`src/rtl/lse_simd_pkg.sv`:
```
// Shared SIMD lane definitions for the log-space adder and subtractor datapaths.
package lse_simd_pkg;

  localparam int unsigned NUM_CHUNKS = 4;

  typedef enum logic [1:0] {
    MODE_1X24 = 2'b00,
    MODE_2X12 = 2'b01,
    MODE_4X6  = 2'b10,
    MODE_RSVD = 2'b11
  } simd_mode_e;

  // Number of independent lanes for a given mode; reserved behaves as one full lane.
  function automatic logic [2:0] lane_count(simd_mode_e mode);
    case (mode)
      MODE_2X12: lane_count = 3'd2;
      MODE_4X6:  lane_count = 3'd4;
      default:   lane_count = 3'd1;
    endcase
  endfunction

  // Chunks that begin a lane; carries are cut (forced) at these boundaries.
  function automatic logic [3:0] lane_start_mask(simd_mode_e mode);
    case (mode)
      MODE_2X12: lane_start_mask = 4'b0101;
      MODE_4X6:  lane_start_mask = 4'b1111;
      default:   lane_start_mask = 4'b0001;
    endcase
  endfunction

endpackage

```
`src/rtl/lse_div_simd_if.sv`:
```
// Valid/ready bus of the SIMD log-space subtractor: request and result channels.
interface lse_div_simd_if #(
  parameter int unsigned WIDTH = 24
);
  logic             in_valid;
  logic             in_ready;
  logic [WIDTH-1:0] in_a;
  logic [WIDTH-1:0] in_b;
  logic [1:0]       in_mode;
  logic             in_sat_en;
  logic             out_valid;
  logic             out_ready;
  logic [WIDTH-1:0] out_result;
  logic [3:0]       out_underflow;
  logic [1:0]       out_mode;
  logic             out_mode_err;

  modport slave (
    input  in_valid, in_a, in_b, in_mode, in_sat_en, out_ready,
    output in_ready, out_valid, out_result, out_underflow, out_mode, out_mode_err
  );

  modport master (
    output in_valid, in_a, in_b, in_mode, in_sat_en, out_ready,
    input  in_ready, out_valid, out_result, out_underflow, out_mode, out_mode_err
  );
endinterface

```
`src/rtl/lse_sub_chunk.sv`:
```
// One chunk of the SIMD subtractor: a + ~b + cin with carry-out (carry-out = no borrow).
module lse_sub_chunk #(
  parameter int unsigned CW = 6
) (
  input  logic          cin,
  input  logic [CW-1:0] a,
  input  logic [CW-1:0] b,
  output logic [CW-1:0] diff,
  output logic          cout
);
  logic [CW:0] sum;

  assign sum  = {1'b0, a} + {1'b0, ~b} + {{CW{1'b0}}, cin};
  assign diff = sum[CW-1:0];
  assign cout = sum[CW];
endmodule

```
`src/rtl/lse_div_simd.sv`:
```
// Two-stage SIMD log-space subtractor (linear-domain divide) with per-lane underflow and saturation.
module lse_div_simd
  import lse_simd_pkg::*;
#(
  parameter int unsigned WIDTH = 24
) (
  input  logic           clk,
  input  logic           rst,
  lse_div_simd_if.slave  bus
);
  localparam int unsigned CW = WIDTH / NUM_CHUNKS;

  logic             s1_valid;
  logic [WIDTH-1:0] s1_a;
  logic [WIDTH-1:0] s1_b;
  simd_mode_e       s1_mode;
  logic             s1_sat;

  logic             s1_adv;
  logic             s2_adv;

  simd_mode_e       eff_mode;
  logic [3:0]       start;
  logic [CW-1:0]    d0, d1, d2, d3;
  logic             cy0, cy1, cy2, cy3;
  logic [3:0]       lane_uf;
  logic [3:0]       chunk_zero;
  logic [WIDTH-1:0] diff_res;

  // Output stage frees when empty or drained; input stage frees when it can hand off.
  assign s2_adv      = !bus.out_valid || bus.out_ready;
  assign s1_adv      = !s1_valid || s2_adv;
  assign bus.in_ready = s1_adv;

  // Reserved mode computes as a single full-width lane.
  assign eff_mode = (s1_mode == MODE_RSVD) ? MODE_1X24 : s1_mode;
  assign start    = lane_start_mask(eff_mode);

  lse_sub_chunk #(.CW(CW)) u_chunk0 (
    .cin (1'b1),
    .a   (s1_a[CW-1:0]),
    .b   (s1_b[CW-1:0]),
    .diff(d0),
    .cout(cy0)
  );

  lse_sub_chunk #(.CW(CW)) u_chunk1 (
    .cin (start[1] | cy0),
    .a   (s1_a[2*CW-1:CW]),
    .b   (s1_b[2*CW-1:CW]),
    .diff(d1),
    .cout(cy1)
  );

  lse_sub_chunk #(.CW(CW)) u_chunk2 (
    .cin (start[2] | cy1),
    .a   (s1_a[3*CW-1:2*CW]),
    .b   (s1_b[3*CW-1:2*CW]),
    .diff(d2),
    .cout(cy2)
  );

  lse_sub_chunk #(.CW(CW)) u_chunk3 (
    .cin (start[3] | cy2),
    .a   (s1_a[4*CW-1:3*CW]),
    .b   (s1_b[4*CW-1:3*CW]),
    .diff(d3),
    .cout(cy3)
  );

  // Lane borrow is the missing carry out of each lane's top chunk; zero masks follow lane spans.
  always_comb begin
    lane_uf    = 4'b0000;
    chunk_zero = 4'b0000;
    case (eff_mode)
      MODE_2X12: begin
        lane_uf    = {2'b00, ~cy3, ~cy1};
        chunk_zero = {{2{~cy3}}, {2{~cy1}}};
      end
      MODE_4X6: begin
        lane_uf    = ~{cy3, cy2, cy1, cy0};
        chunk_zero = ~{cy3, cy2, cy1, cy0};
      end
      default: begin
        lane_uf    = {3'b000, ~cy3};
        chunk_zero = {4{~cy3}};
      end
    endcase
    if (!s1_sat) begin
      chunk_zero = 4'b0000;
    end
  end

  assign diff_res = {chunk_zero[3] ? {CW{1'b0}} : d3,
                     chunk_zero[2] ? {CW{1'b0}} : d2,
                     chunk_zero[1] ? {CW{1'b0}} : d1,
                     chunk_zero[0] ? {CW{1'b0}} : d0};

  // S1 captures operands; S2 registers the finished result and flags.
  always_ff @(posedge clk) begin
    if (rst) begin
      s1_valid          <= 1'b0;
      s1_a              <= '0;
      s1_b              <= '0;
      s1_mode           <= MODE_1X24;
      s1_sat            <= 1'b0;
      bus.out_valid     <= 1'b0;
      bus.out_result    <= '0;
      bus.out_underflow <= 4'b0000;
      bus.out_mode      <= 2'b00;
      bus.out_mode_err  <= 1'b0;
    end else begin
      if (s1_adv) begin
        s1_valid <= bus.in_valid;
        if (bus.in_valid) begin
          s1_a    <= bus.in_a;
          s1_b    <= bus.in_b;
          s1_mode <= simd_mode_e'(bus.in_mode);
          s1_sat  <= bus.in_sat_en;
        end
      end
      if (s2_adv) begin
        bus.out_valid <= s1_valid;
        if (s1_valid) begin
          bus.out_result    <= diff_res;
          bus.out_underflow <= lane_uf;
          bus.out_mode      <= s1_mode;
          bus.out_mode_err  <= (s1_mode == MODE_RSVD);
        end
      end
    end
  end

endmodule

```
`src/flat_wrapper.sv`:
```
// flat-port wrapper written by rule: the top's interface ports become plain ports
module lse_div_simd_flat import lse_simd_pkg::*;
#(
  parameter int unsigned WIDTH = 24
)
  (clk, rst, bus_in_valid, bus_in_a, bus_in_b, bus_in_mode, bus_in_sat_en, bus_out_ready, bus_in_ready, bus_out_valid, bus_out_result, bus_out_underflow, bus_out_mode, bus_out_mode_err);
  lse_div_simd_if #(.WIDTH(WIDTH)) bus_i ();
  input  logic clk;
  input  logic rst;
  input wire logic [$bits(bus_i.in_valid)-1:0] bus_in_valid;
  input wire logic [$bits(bus_i.in_a)-1:0] bus_in_a;
  input wire logic [$bits(bus_i.in_b)-1:0] bus_in_b;
  input wire logic [$bits(bus_i.in_mode)-1:0] bus_in_mode;
  input wire logic [$bits(bus_i.in_sat_en)-1:0] bus_in_sat_en;
  input wire logic [$bits(bus_i.out_ready)-1:0] bus_out_ready;
  output wire logic [$bits(bus_i.in_ready)-1:0] bus_in_ready;
  output wire logic [$bits(bus_i.out_valid)-1:0] bus_out_valid;
  output wire logic [$bits(bus_i.out_result)-1:0] bus_out_result;
  output wire logic [$bits(bus_i.out_underflow)-1:0] bus_out_underflow;
  output wire logic [$bits(bus_i.out_mode)-1:0] bus_out_mode;
  output wire logic [$bits(bus_i.out_mode_err)-1:0] bus_out_mode_err;
  assign bus_i.in_valid = bus_in_valid;
  assign bus_i.in_a = bus_in_a;
  assign bus_i.in_b = bus_in_b;
  assign bus_i.in_mode = bus_in_mode;
  assign bus_i.in_sat_en = bus_in_sat_en;
  assign bus_i.out_ready = bus_out_ready;
  assign bus_in_ready = bus_i.in_ready;
  assign bus_out_valid = bus_i.out_valid;
  assign bus_out_result = bus_i.out_result;
  assign bus_out_underflow = bus_i.out_underflow;
  assign bus_out_mode = bus_i.out_mode;
  assign bus_out_mode_err = bus_i.out_mode_err;
  lse_div_simd #(.WIDTH(WIDTH)) u_core (.clk(clk), .rst(rst), .bus(bus_i));
endmodule
```
`config.mk`:
```
export PLATFORM = asap7
export DESIGN_NAME = lse_div_simd_flat
export DESIGN_NICKNAME = d
export VERILOG_FILES = /design/src/rtl/lse_simd_pkg.sv /design/src/rtl/lse_div_simd_if.sv /design/src/rtl/lse_sub_chunk.sv /design/src/rtl/lse_div_simd.sv /design/src/flat_wrapper.sv
export SDC_FILE = /design/constraint.sdc
export NUM_CORES = 1
export LEC_CHECK = 0
export BUFFER_PORTS_ARGS = -buffer_cell BUFx2_ASAP7_75t_R
export CORE_MARGIN = 1
export CORE_UTILIZATION = 42
export CORNER = TC
export DETAILED_ROUTE_END_ITERATION = 12
export PLACE_DENSITY_LB_ADDON = 0.05
export SLEW_MARGIN = 20
export SYNTH_ARGS = -nofsm -noshare
export SYNTH_HDL_FRONTEND = slang
export SYNTH_SLANG_ARGS = --single-unit
export TNS_END_PERCENT = 100
```
`constraint.sdc`:
```
# times in ps, capacitances in fF
create_clock -name clk -period 1110 [get_ports clk]
set_clock_uncertainty 15 [all_clocks]
set_input_delay 55.5 -clock clk [delete_from_list [all_inputs] [get_ports clk]]
set_output_delay 55.5 -clock clk [all_outputs]
set_load 5 [all_outputs]
```
Word level (Yosys, flattened, before mapping)
Cells that the tools add are included.

Register bits: 84. Bits of input ports: 55. Output and inout port bits: 33. Logic and storage cells: 46.

Add/subtract/negate cells: 8. Eq/ne operators: 3. Muxes and demuxes: 9. Bitwise logic cells: 10. Reductions and logical operators: 6.

Operators by type and width (count): adder 6 x 6 -> 7 bit (4); two-way mux 6 bit (4); NOT 6 bit (4); one-hot mux 4 bit (2 select lines) (3); adder 7 x 1 -> 7 bit (3); adder 7 x 1 -> 7 bit (second input constant) (1); == test 2 bit (second input constant) (2); two-way mux 4 bit (1); NOT 4 bit (1); AND reduction 2 bit (2); bitwise OR 1 bit (3); == test 2 x 1 -> 1 bit (second input constant) (1); zero test 1 bit (2); logical OR 1 bit (2); two-way mux 2 bit (1); NOT 1 bit (2).

Longest topological paths before layout
Gate-level depths: netlist of run 1.

Depth in word-level cells: 14. Depth in mapped cells: 31. Gate-level depth less buffers: 31.

Cells and area by module
A second synthesis of run 1 with hierarchy kept.

Cell total of the unflattened synthesis: 550. Area total of the unflattened synthesis: 66.849 um2.

Modules (own cells, without submodules): lse_div_simd (instances 1, cells an instance 426, area each 52.444 um2, sequential area each 24.494 um2); lse_sub_chunk (instances 4, cells an instance 31, area each 3.601 um2, sequential area each 0.000 um2).

Least setup slack after synthesis of run 1
Ideal clock, no wire load.

Path kind: reg2reg. Start point: reg u_core.s1_b[0]. End point: reg u_core.bus.out_result[23] (netlist name). Library setup time: 17.2 ps. Arrival time: 822.2 ps. Data required time: 1077.8 ps. Path slack: 255.6 ps. Cell stages (with the launch flop): 32. Buffers on the path: 0. Clock period less this slack: 854.4 ps. Cell sequence: DFFHQNx1 > INVx1 > NAND2x1 > FAx1 > INVx1 > MAJx2 > AO221x1 > NAND2x1 > AND2x2 > FAx1 > FAx1 > INVx2 > MAJx2 > AO221x1 > AO21x1 > FAx1 > INVx1 > FAx1 > INVx1 > MAJx2 > AO221x1 > AO21x1 > FAx1 > INVx1 > FAx1 > INVx1 > FAx1 > MAJx2 > MAJx2 > XNOR2x2 > OAI22x1 > AND2x2.

Longest elaborated chain between the ends: 13. Elaborated cells between the ends (all ways): 14. Classes of those cells: add/sub (5); mux (3); bitwise (6).

Ends and longest elaborated chain: start: declaration (line lse_div_simd.sv:15) `logic [WIDTH-1:0] s1_b;`; start signal: assignment (line lse_div_simd.sv:117) `s1_b <= bus.in_b;`; NOT 6 bit (*) (line lse_sub_chunk.sv:13) `assign sum = {1'b0, a} + {1'b0, ~b} + {{CW{1'b0}}, cin};`; adder 6 x 6 -> 7 bit (*) (line lse_sub_chunk.sv:13); adder 7 x 1 -> 7 bit (*) (line lse_sub_chunk.sv:13); bitwise OR 1 bit (*) (line lse_div_simd.sv:48) `.cin (start[1] | cy0),`; adder 7 x 1 -> 7 bit (*) (line lse_sub_chunk.sv:13); bitwise OR 1 bit (*) (line lse_div_simd.sv:56) `.cin (start[2] | cy1),`; adder 7 x 1 -> 7 bit (*) (line lse_sub_chunk.sv:13); bitwise OR 1 bit (*) (line lse_div_simd.sv:64) `.cin (start[3] | cy2),`; adder 7 x 1 -> 7 bit (*) (line lse_sub_chunk.sv:13); NOT 1 bit / NOT 4 bit (equally long branches) (line lse_div_simd.sv:78, lse_div_simd.sv:86, lse_div_simd.sv:82); one-hot mux 4 bit (2 select lines) (line lse_div_simd.sv:75) `case (eff_mode)`; two-way mux 4 bit (line lse_div_simd.sv:89) `if (!s1_sat) begin`; two-way mux 6 bit (*) (line lse_div_simd.sv:94) `assign diff_res = {chunk_zero[3] ? {CW{1'b0}} : d3,`.

Every way passes the cells marked *; elsewhere a longest branch is shown, timed or not. A chain may end at the register's enable or synchronous reset.

Final worst setup path of run 1
Start point: reg u_core.s1_b[0]. End point: reg u_core.bus.out_result[10] (netlist name).

Longest elaborated chain between the ends: 13. Elaborated cells between the ends (all ways): 15. Classes of those cells: add/sub (5); mux (3); bitwise (7).

Ends and longest elaborated chain: NOT 6 bit (*) (line lse_sub_chunk.sv:13); adder 6 x 6 -> 7 bit (*) (line lse_sub_chunk.sv:13); adder 7 x 1 -> 7 bit (*) (line lse_sub_chunk.sv:13); bitwise OR 1 bit (*) (line lse_div_simd.sv:48); adder 7 x 1 -> 7 bit (*) (line lse_sub_chunk.sv:13); bitwise OR 1 bit (line lse_div_simd.sv:56); adder 7 x 1 -> 7 bit (line lse_sub_chunk.sv:13); bitwise OR 1 bit (line lse_div_simd.sv:64); adder 7 x 1 -> 7 bit (line lse_sub_chunk.sv:13); NOT 1 bit (line lse_div_simd.sv:86) `chunk_zero = {4{~cy3}};`; one-hot mux 4 bit (2 select lines) (line lse_div_simd.sv:75); two-way mux 4 bit (line lse_div_simd.sv:89); two-way mux 6 bit (*) (line lse_div_simd.sv:96) `chunk_zero[1] ? {CW{1'b0}} : d1,`.

Marked as above.

==> results of run 1 <==
## worst paths after layout
check | endpoint | slack [ps] | start | cells after the start
worst min register to register | u_core.bus.out_result[9] | 37 | u_core.bus.out_result[9] | 1
worst min-delay path | u_core.s1_b[11] | 5 | bus_in_b[11] | 2
worst max-delay path | u_core.bus.out_result[10] | 207 | u_core.s1_b[0] | 30
worst max register to register | u_core.bus.out_result[10] | 207 | u_core.s1_b[0] | 30
## cells by family after synthesis
kind of cell / count (synthesis) / synth area share
AOI/OAI and AO/OA: 142 / 0.268
xor gates and xnor gates: 25 / 0.0665
adders and majority gates: 30 / 0.0786
buffers and inverters: 105 / 0.0919
DFF: 84 / 0.406
and+or+nand+nor: 59 / 0.0886
## stage by stage
step / utilization / cell area [sq um] / total power, mW
2_1_floorplan: - / 60.3 / 0.163
3_3_place_gp: 0.475 / 67.4 / 0.174
3_5_place_dp: 0.475 / 67.4 / 0.174
4_1_cts: 0.486 / 69.0 / 0.223
5_1_grt: 0.490 / 69.4 / 0.229
6_report: 0.490 / 69.4 / 0.222
## report_power, final
part	leakage (nW)	total (mW)	internal [mW]	switching [mW]
registers	18.9	0.104	0.0980	0.00637
clock network	1.80	0.0516	0.0229	0.0287
logic	34.4	0.0657	0.0335	0.0322
total	55.1	0.222	0.154	0.0673
## what timing repair did
item / CTS / global route
endpoints found under the setup margin: 0 / 0
endpoints found under the hold margin: 3 / 2
setup buffers: 0 / 0
hold buffers: 1 / 2
## routing by layer
layer  wire length [um]  up-vias  share of wire  track usage
M6                    0        0              0            0
M7                    0        -              0            0
M1                    -     1637              -            -
M3                  569      180           0.47        0.150
M5                   57        0          0.047       0.0313
M4                   75       63          0.062       0.0229
M2                  514     2239           0.42        0.178
## area by class of cell
cell class	instances	area (sq um)
fill	751	72.4
multi-input combinational	256	30.2
sequential	84	24.5
timing repair buffer	95	7.12
inverter	79	3.50
tap	88	2.57
clock buffer	13	1.43
clock inverter	1	0.0729
## flip-flops by register name (all words and copies together), names as in the netlist
name	cells
u_core.bus.out_mode_err	1
u_core.s1_mode	2
u_core.bus.out_mode	2
u_core.bus.out_underflow	4
u_core.s1_b	24
u_core.bus.out_valid	1
u_core.s1_sat	1
u_core.bus.out_result	24
u_core.s1_valid	1
u_core.s1_a	24
## worst max-delay path, delay by kind of cell, from the launching register on
family	cells	cell delay [ps]
DFF	1	59
AOI/OAI and AO/OA	9	301
and+or+nand+nor	3	58
buffers and inverters	6	112
adders and majority gates	12	345
## cell usage after synthesis (11+ instances only)
| cell | n | area, sq um |
|---|---|---|
| OA211x2 | 55 | 6.42 |
| XNOR2x2 | 20 | 3.21 |
| OAI22x1 | 24 | 3.50 |
| AND2x2 | 12 | 1.05 |
| MAJx2 | 19 | 2.49 |
| AO21x1 | 43 | 3.76 |
| DFFHQNx1 | 84 | 24.5 |
| FAx1 | 11 | 2.25 |
| INVx1 | 76 | 3.32 |
| BUFx2 | 24 | 1.75 |
| NAND2x1 | 30 | 2.62 |
==> impl_metrics.py, run 1 <==
metrics = {
    "sta": {
        "final-setup-viol-count": 0,
        "finalSetupTns_ps": 0,
        "layout_min_cycle_time_ps": 903,
        "maxSlewHeadroom": 0.270,
        "tightest_slew_ps": 234,
        "max_freq_mhz": 1110,
        "whs_ps": 5.43,
        "finalHoldViolations": 0,
        "final.setup.worst_slack_ps": 207,
        "post-route-period-util": 0.814,
        "rsz0062_at_grt": "false",
        "slew_viol_final": 0,
    },
    "global_route": {
        "first_global_vias": 3998,
        "grt_first_pass_wirelength_um": 1930,
        "groute.usage.overall": 0.0782,
        "grt_start_max_net_pins": 43,
        "gr-total-overflow": 0,
    },
    "final_layout": {
        "fin_nets": 591,
        "drive_gt1_frac": 0.438,
        "final_common_cell": "BUFx2",
        "layout_common_cells": "BUFx2 (91), DFFHQNx1 (84), INVx1 (76)",
        "antenna_cells": 0,
        "syn_to_final_growth_pct": 15.2,
        "final_cells": 616,
    },
    "synthesis": {
        "synth-seq-cells": 84,
        "ys_types": 27,
        "synth_cells": 445,
        "synth_nets": 511,
        "syn_area_sq_um": 60.3,
        "synth_area_per_cell_sq_um": 0.135,
        "synth_warnings": 1,
        "yosysSeqAreaShare": 0.406,
        "synth_ff_type": "DFFHQNx1",
        "synth_async_sr_flop_share": 0,
    },
    "placement": {
        "hpwlAfterDp_um": 896,
        "numPortBuffers": 87,
        "pre_cts_ws_ps": 208,
        "place_inst": 597,
        "gp_congestion": 0.520,
    },
    "power": {
        "leakagePower_nw": 55.1,
        "ir_drop_mv": 0.705,
        "p_per_area_nw_per_um2": 3190,
    },
    "critical_path": {
        "cp_common_cell": "FAx1",
        "arrival_ps": 944,
        "cp-end-kind": "flop",
        "path_class": "reg -> reg",
        "cp.required_ps": 1150,
        "slowest_delay_ps": 59,
        "crit_path_top_delay_cell": "DFFHQNx1",
        "critPathLaunchType": "flop",
        "crit_fanout": 7,
    },
    "die": {
        "num_rows": 44,
        "ios": 88,
        "dieArea_sq_um": 195,
        "die_w_um": 14.0,
        "initial_core_util": 0.425,
        "die_h_um": 14.0,
        "core_area_sq_um": 142,
    },
    "drt": {
        "dr.pass1.iters": 3,
        "drtIter0Drc": 81,
        "vias": 4119,
        "drc": 0,
        "finalWirelength_um": 1220,
        "vias_per_cell": 6.69,
        "wire_per_inst_um": 1.97,
        "ant_nets": 0,
    },
    "clock_network": {
        "cts-root-buf": "BUFx4",
        "numCtsBuffers": 9,
        "numClockSinks": 84,
        "clk_latency_ps": 64,
        "cts_tree": "built",
        "clk_pin_slew_worst_paths_ps": 25,
        "clock_tree.buffer_depth": 2,
        "ctsHtreeMaxLevel": 3,
        "post_cts_resized": 0,
    },
    "flow_run": {
        "cap_violations": 0,
    },
    "worst_hold_path": {
        "holdCritPathClass": "in -> reg",
    },
    "outcome": {
        "status": "completed",
    },
}
No activity file was read; power rests on OpenSTA's default activity.
==> run 2: changes to the inputs <==
Clock period 1110 ps to 880 ps, I/O delays scaled along.
==> run 2 against run 1 <==
Largest cell class unchanged. Maximum frequency up 4.1%. Critical path type unchanged. Die area unchanged. Non-clock buffer count increased by 70. Register-to-register slack worse by 190 ps. Combinational power rose by 42%. Via count up 6.8%. Largest power group unchanged. Sequential power increased by 27%. Final area up 8.5%. Sequential cell count unchanged.
==> impl_metrics.py, run 2 (synthesis gave the netlist of run 1 again) <==
metrics = {
    "die": {
        "initial_core_util": 0.425,
        "die_w_um": 14.0,
        "core_area_sq_um": 142,
        "num_rows": 44,
        "dieArea_sq_um": 195,
        "ios": 88,
        "die_h_um": 14.0,
    },
    "clock_network": {
        "cts-root-buf": "BUFx4",
        "clk_latency_ps": 65,
        "clk_pin_slew_worst_paths_ps": 26,
        "cts_tree": "built",
        "numClockSinks": 84,
        "clock_tree.buffer_depth": 2,
        "numCtsBuffers": 9,
        "ctsHtreeMaxLevel": 3,
    },
    "placement": {
        "numPortBuffers": 87,
        "gp_congestion": 0.529,
        "hpwlAfterDp_um": 886,
        "pre_cts_ws_ps": 0.171,
    },
    "global_route": {
        "gr-total-overflow": 0,
        "groute.usage.overall": 0.0797,
        "grt_start_max_net_pins": 64,
        "first_global_vias": 4262,
        "grt_first_pass_wirelength_um": 1990,
    },
    "critical_path": {
        "cp_common_cell": "FAx1",
        "reg2reg_to": "u_core.bus.out_result[23]",
        "crit_fanout": 3,
        "r2r_setup_slack_ps": 12,
        "cp-end-kind": "flop",
        "critPathLaunchType": "flop",
        "cp.required_ps": 917,
        "r2r-start": "u_core.s1_b[0]",
        "crit_path_top_delay_cell": "DFFHQNx1",
        "ff2ff_path_depth": 31,
        "path_class": "reg -> reg",
        "arrival_ps": 905,
        "slowest_delay_ps": 58,
    },
    "worst_hold_path": {
        "holdCritPathClass": "in -> reg",
        "hold_path_end": "u_core.bus.out_underflow[0]",
        "min_from": "rst",
        "whs_path_depth": 4,
    },
    "final_layout": {
        "antenna_cells": 0,
        "reg_top3": "u_core.bus.out_result: 24 flops, u_core.s1_a: 24 flops, u_core.s1_b: 24 flops",
        "drive_gt1_frac": 0.507,
        "final_common_cell": "BUFx2",
        "layout_common_cells": "BUFx2 (140), DFFHQNx1 (84), INVx1 (76)",
        "syn_to_final_growth_pct": 25.0,
        "fin_nets": 661,
    },
    "sta": {
        "tightest_slew_ps": 227,
        "final-setup-viol-count": 0,
        "slew_viol_final": 0,
        "layout_min_cycle_time_ps": 868,
        "max_freq_mhz": 1150,
        "maxSlewHeadroom": 0.291,
        "finalSetupTns_ps": 0,
        "final.setup.worst_slack_ps": 12.4,
        "finalHoldViolations": 0,
        "post-route-period-util": 0.986,
        "rsz0062_at_grt": "true",
    },
    "drt": {
        "wire_per_inst_um": 1.80,
        "finalWirelength_um": 1240,
        "ant_nets": 0,
        "dr.pass1.iters": 4,
        "vias": 4399,
        "drtIter0Drc": 78,
        "vias_per_cell": 6.39,
        "drc": 0,
    },
    "power": {
        "p_int_uw": 209,
        "p_per_area_nw_per_um2": 3960,
        "power.share.combinational": 0.312,
        "power_frac_clock": 0.248,
        "ir_drop_mv": 1.03,
        "switching_power_uw": 89.5,
        "pwr-share-seq": 0.441,
        "power.total_uw": 298,
        "leakagePower_nw": 61.8,
        "switching_share": 0.300,
    },
    "outcome": {
        "status": "completed",
    },
    "flow_run": {
        "cap_violations": 0,
    },
}
[run 2: cell count changes in the layout (fill, tap and decap cells not counted)]
| cell | previous run | this run |
|---|---|---|
| BUFx2 | 91 | 140 |
| BUFx3 | 3 | 20 |
| BUFx6f | 2 | 5 |
| BUFx10 | 1 | 2 |
| BUFx4f | 2 | 3 |
| INVx3 | 1 | 2 |
| OR5x1 | 1 | 0 |
| OR5x2 | 0 | 1 |
[run 2: area by class of cell]
cell class	instances	area, sq um
fill	806	66.5
multi-input combinational	256	30.2
sequential	84	24.5
timing repair buffer	165	12.7
inverter	79	3.50
tap	88	2.57
clock buffer	14	1.68
clock inverter	2	0.146
[run 2: what timing repair did]
| action | 4_1_cts | 5_1_grt |
|---|---|---|
| cloned | 0 | 0 |
| hold buffers | 53 | 0 |
| gates resized for setup | 1 | 0 |
| setup endpoints to repair | 8 | 25 |
| hold endpoints to repair | 55 | 0 |
| pin swaps | 9 | 20 |
| setup buffers | 4 | 12 |
[run 2: per-layer routing]
metal | global-route usage | up-vias | wire (um)
M7 | 0 | - | 0
M5 | 0.0358 | 0 | 61
M4 | 0.0243 | 64 | 80
M3 | 0.148 | 181 | 562
M2 | 0.182 | 2376 | 536
M6 | 0 | 0 | 0
M1 | - | 1778 | -
[run 2: through the flow]
| stage | hold WS (ps) | std cells | util | cell area [sq um] |
|---|---|---|---|---|
| 2_1_floorplan | 35.5 | 445 | - | 60.3 |
| 3_3_place_gp | 36.9 | 601 | 0.478 | 67.7 |
| 3_5_place_dp | 37.3 | 601 | 0.478 | 67.7 |
| 4_1_cts | 4.51 | 674 | 0.521 | 73.8 |
| 5_1_grt | 1.82 | 688 | 0.531 | 75.3 |
| 6_report | 6.55 | 688 | 0.531 | 75.3 |
[run 2: worst max-delay path by stage]
stage                   start                         to  slack [ps]  cells after the start
5_1_grt        u_core.s1_b[0]  u_core.bus.out_result[23]         -19                     31
6_report       u_core.s1_b[0]  u_core.bus.out_result[23]          12                     31
2_1_floorplan  u_core.s1_b[0]  u_core.bus.out_result[23]          26                     31
3_3_place_gp   u_core.s1_b[0]  u_core.bus.out_result[23]           8                     31
3_5_place_dp   u_core.s1_b[0]  u_core.bus.out_result[23]         0.2                     31
4_1_cts        u_core.s1_b[0]   u_core.bus.out_result[5]           1                     30
[run 2: power by group through the flow]
stage               clock (mW)  combinational [mW]  sequential [mW]
floorplan                    0              0.0704            0.135
global placement             0              0.0837            0.136
detailed placement           0              0.0840            0.136
CTS                     0.0752              0.0892            0.132
global route            0.0789              0.0974            0.132
finish                  0.0739              0.0930            0.132
[run 2: worst max-delay path, delay by kind of cell (launching register included)]
| kind | cells | cell delay [ps] |
|---|---|---|
| and+or+nand+nor | 4 | 82 |
| DFF | 1 | 58 |
| adders and majority gates | 13 | 369 |
| buffers and inverters | 7 | 123 |
| xor gates and xnor gates | 1 | 36 |
| AOI/OAI and AO/OA | 6 | 170 |
==> run 3: changes to the inputs <==
==> constraint.sdc (replaced) <==
# times in ps, capacitances in fF
create_clock -name clk -period 710 [get_ports clk]
set_clock_uncertainty 15 [all_clocks]
set_input_delay 35.5 -clock clk [delete_from_list [all_inputs] [get_ports clk]]
set_output_delay 35.5 -clock clk [all_outputs]
set_load 0.5 [all_outputs]
==> run 3 against run 2 <==
The run now ends with negative setup slack unresolved. Final area grew 7.3%. Die area stayed put. Via count increased by 6.6%. Wire length rose by 4.9%. Sequential power increased by 23%. Worst setup slack worse by 160 ps.
==> impl_metrics.py, run 3 (synthesis gave the netlist of run 1 again) <==
metrics = {
    "outcome": {
        "status": "finished with violations",
        "violations": "negative setup slack",
    },
    "final_layout": {
        "layout_common_cells": "BUFx2 (192), DFFHQNx1 (84), INVx1 (76)",
        "seqCellArea_sq_um": 24.5,
        "fin_nets": 732,
        "utilization": 0.570,
        "antenna_cells": 0,
        "final_common_cell": "BUFx2",
        "multi_input_area_sq_um": 30.2,
        "drive_gt1_frac": 0.557,
        "fillers": 736,
        "syn_to_final_growth_pct": 34.0,
        "reg_top3": "u_core.bus.out_result: 24 flops, u_core.s1_a: 24 flops, u_core.s1_b: 24 flops",
    },
    "power": {
        "p_int_uw": 264,
        "switching_share": 0.280,
        "leakagePower_nw": 68.1,
        "power_frac_clock": 0.235,
        "p_per_area_nw_per_um2": 4550,
        "pwr-share-seq": 0.442,
        "ir_drop_mv": 1.29,
        "power.share.combinational": 0.323,
        "switching_power_uw": 103,
    },
    "critical_path": {
        "r2r_setup_slack_ps": -148,
        "crit_fanout": 2,
        "critPathLaunch": "u_core.s1_b[0]",
        "reg2reg_to": "u_core.bus.out_result[23]",
        "r2r-start": "u_core.s1_b[0]",
        "crit_path_top_delay_cell": "DFFHQNx1",
        "arrival_ps": 896,
        "slowest_delay_ps": 57,
        "cp_common_cell": "FAx1",
        "cp.required_ps": 747,
        "critPathLaunchType": "flop",
        "crit_end": "u_core.bus.out_result[23]",
        "ff2ff_path_depth": 31,
        "cp-end-kind": "flop",
        "path_class": "reg -> reg",
    },
    "global_route": {
        "first_global_vias": 4560,
        "grt_first_pass_wirelength_um": 2050,
        "gr-total-overflow": 0,
        "groute.usage.overall": 0.0820,
        "grt_start_max_net_pins": 65,
    },
    "clock_network": {
        "cts-root-buf": "BUFx4",
        "numClockSinks": 84,
        "clk_pin_slew_worst_paths_ps": 25,
        "numCtsBuffers": 9,
        "cts_tree": "built",
        "clk_latency_ps": 64,
        "ctsHtreeMaxLevel": 3,
        "clock_tree.buffer_depth": 2,
    },
    "worst_hold_path": {
        "whs_path_depth": 3,
        "holdCritPathClass": "in -> reg",
        "min_from": "bus_in_a[13]",
    },
    "drt": {
        "drtIter0Drc": 95,
        "dr.pass1.iters": 2,
        "wire_per_inst_um": 1.71,
        "vias": 4691,
        "finalWirelength_um": 1300,
        "ant_nets": 0,
        "vias_per_cell": 6.18,
        "drc": 0,
    },
    "sta": {
        "post-route-period-util": 1.21,
        "final.setup.worst_slack_ps": -148,
        "layout_min_cycle_time_ps": 858,
        "whs_ps": 4.15,
        "finalHoldViolations": 0,
        "slew_viol_final": 0,
        "maxSlewHeadroom": 0.244,
        "tightest_slew_ps": 242,
        "max_freq_mhz": 1170,
        "rsz0062_at_grt": "true",
        "final-setup-viol-count": 27,
    },
    "die": {
        "core_area_sq_um": 142,
        "dieArea_sq_um": 195,
        "die_h_um": 14.0,
        "initial_core_util": 0.425,
        "die_w_um": 14.0,
        "num_rows": 44,
        "ios": 88,
    },
    "placement": {
        "hpwlAfterDp_um": 880,
        "gp_congestion": 0.533,
        "numPortBuffers": 87,
    },
    "flow_run": {
        "cap_violations": 0,
    },
}
## run 3: what timing repair did
action                     4_1_cts  5_1_grt
setup buffers                    5        3
setup endpoints to repair       27       27
pin swaps                       10       14
hold buffers                    62       40
hold endpoints to repair        56       40
resized for setup                1        0
## run 3: layout make-up
| class | instances | area share |
|---|---|---|
| Timing Repair Buffer | 236 | 0.227 |
| Inverter | 79 | 0.0433 |
| Clock buffer | 16 | 0.0209 |
| Multi-Input combinational cell | 256 | 0.374 |
| Sequential cell | 84 | 0.303 |
| Tap cell | 88 | 0.0318 |
## run 3: layer usage
layer | GRT usage | up-vias | routed length, um
M1 | - | 1921 | -
M2 | 0.180 | 2518 | 528
M3 | 0.159 | 190 | 627
M4 | 0.0249 | 62 | 83
M5 | 0.0369 | 0 | 62
M6 | 0 | 0 | 0
M7 | 0 | - | 0
## run 3: worst max-delay path: cells and delay by family, from the launching register on
family,cells,cell delay [ps]
AOI/OAI and AO/OA,6,168
xor gates and xnor gates,1,36
buffers and inverters,7,123
DFF,1,57
adders and majority gates,13,362
and+or+nand+nor,4,83
## run 3: worst min path at each step
stage / slack (ps) / to
finish: 4 / u_core.s1_a[13]
global route: -0.3 / u_core.s1_a[13]
CTS: 0.01 / u_core.s1_a[17]
detailed placement: 37 / u_core.bus.out_result[10]
global placement: 37 / u_core.bus.out_result[10]
floorplan: 35 / u_core.bus.out_result[10]
## run 3: power by group through the flow
stage	combinational [mW]	clock, mW	sequential [mW]
after global placement	0.106	0	0.168
after global routing	0.124	0.0915	0.163
after floorplan	0.0791	0	0.167
final	0.119	0.0862	0.162
after detailed placement	0.107	0	0.168
after CTS	0.115	0.0877	0.162
## run 3: metrics by stage
step                      total power, mW  setup slack [ps]  instances  setup TNS (ps)  instance area, sq um
after floorplan                     0.246              -143        445           -3322                  60.3
after global placement              0.275              -144        634           -3348                  70.9
after detailed placement            0.275              -151        634           -3535                  70.9
after CTS                           0.365              -152        716           -3736                  77.6
after global routing                0.379              -183        759           -4766                  80.8
final                               0.367              -148        759           -3801                  80.8
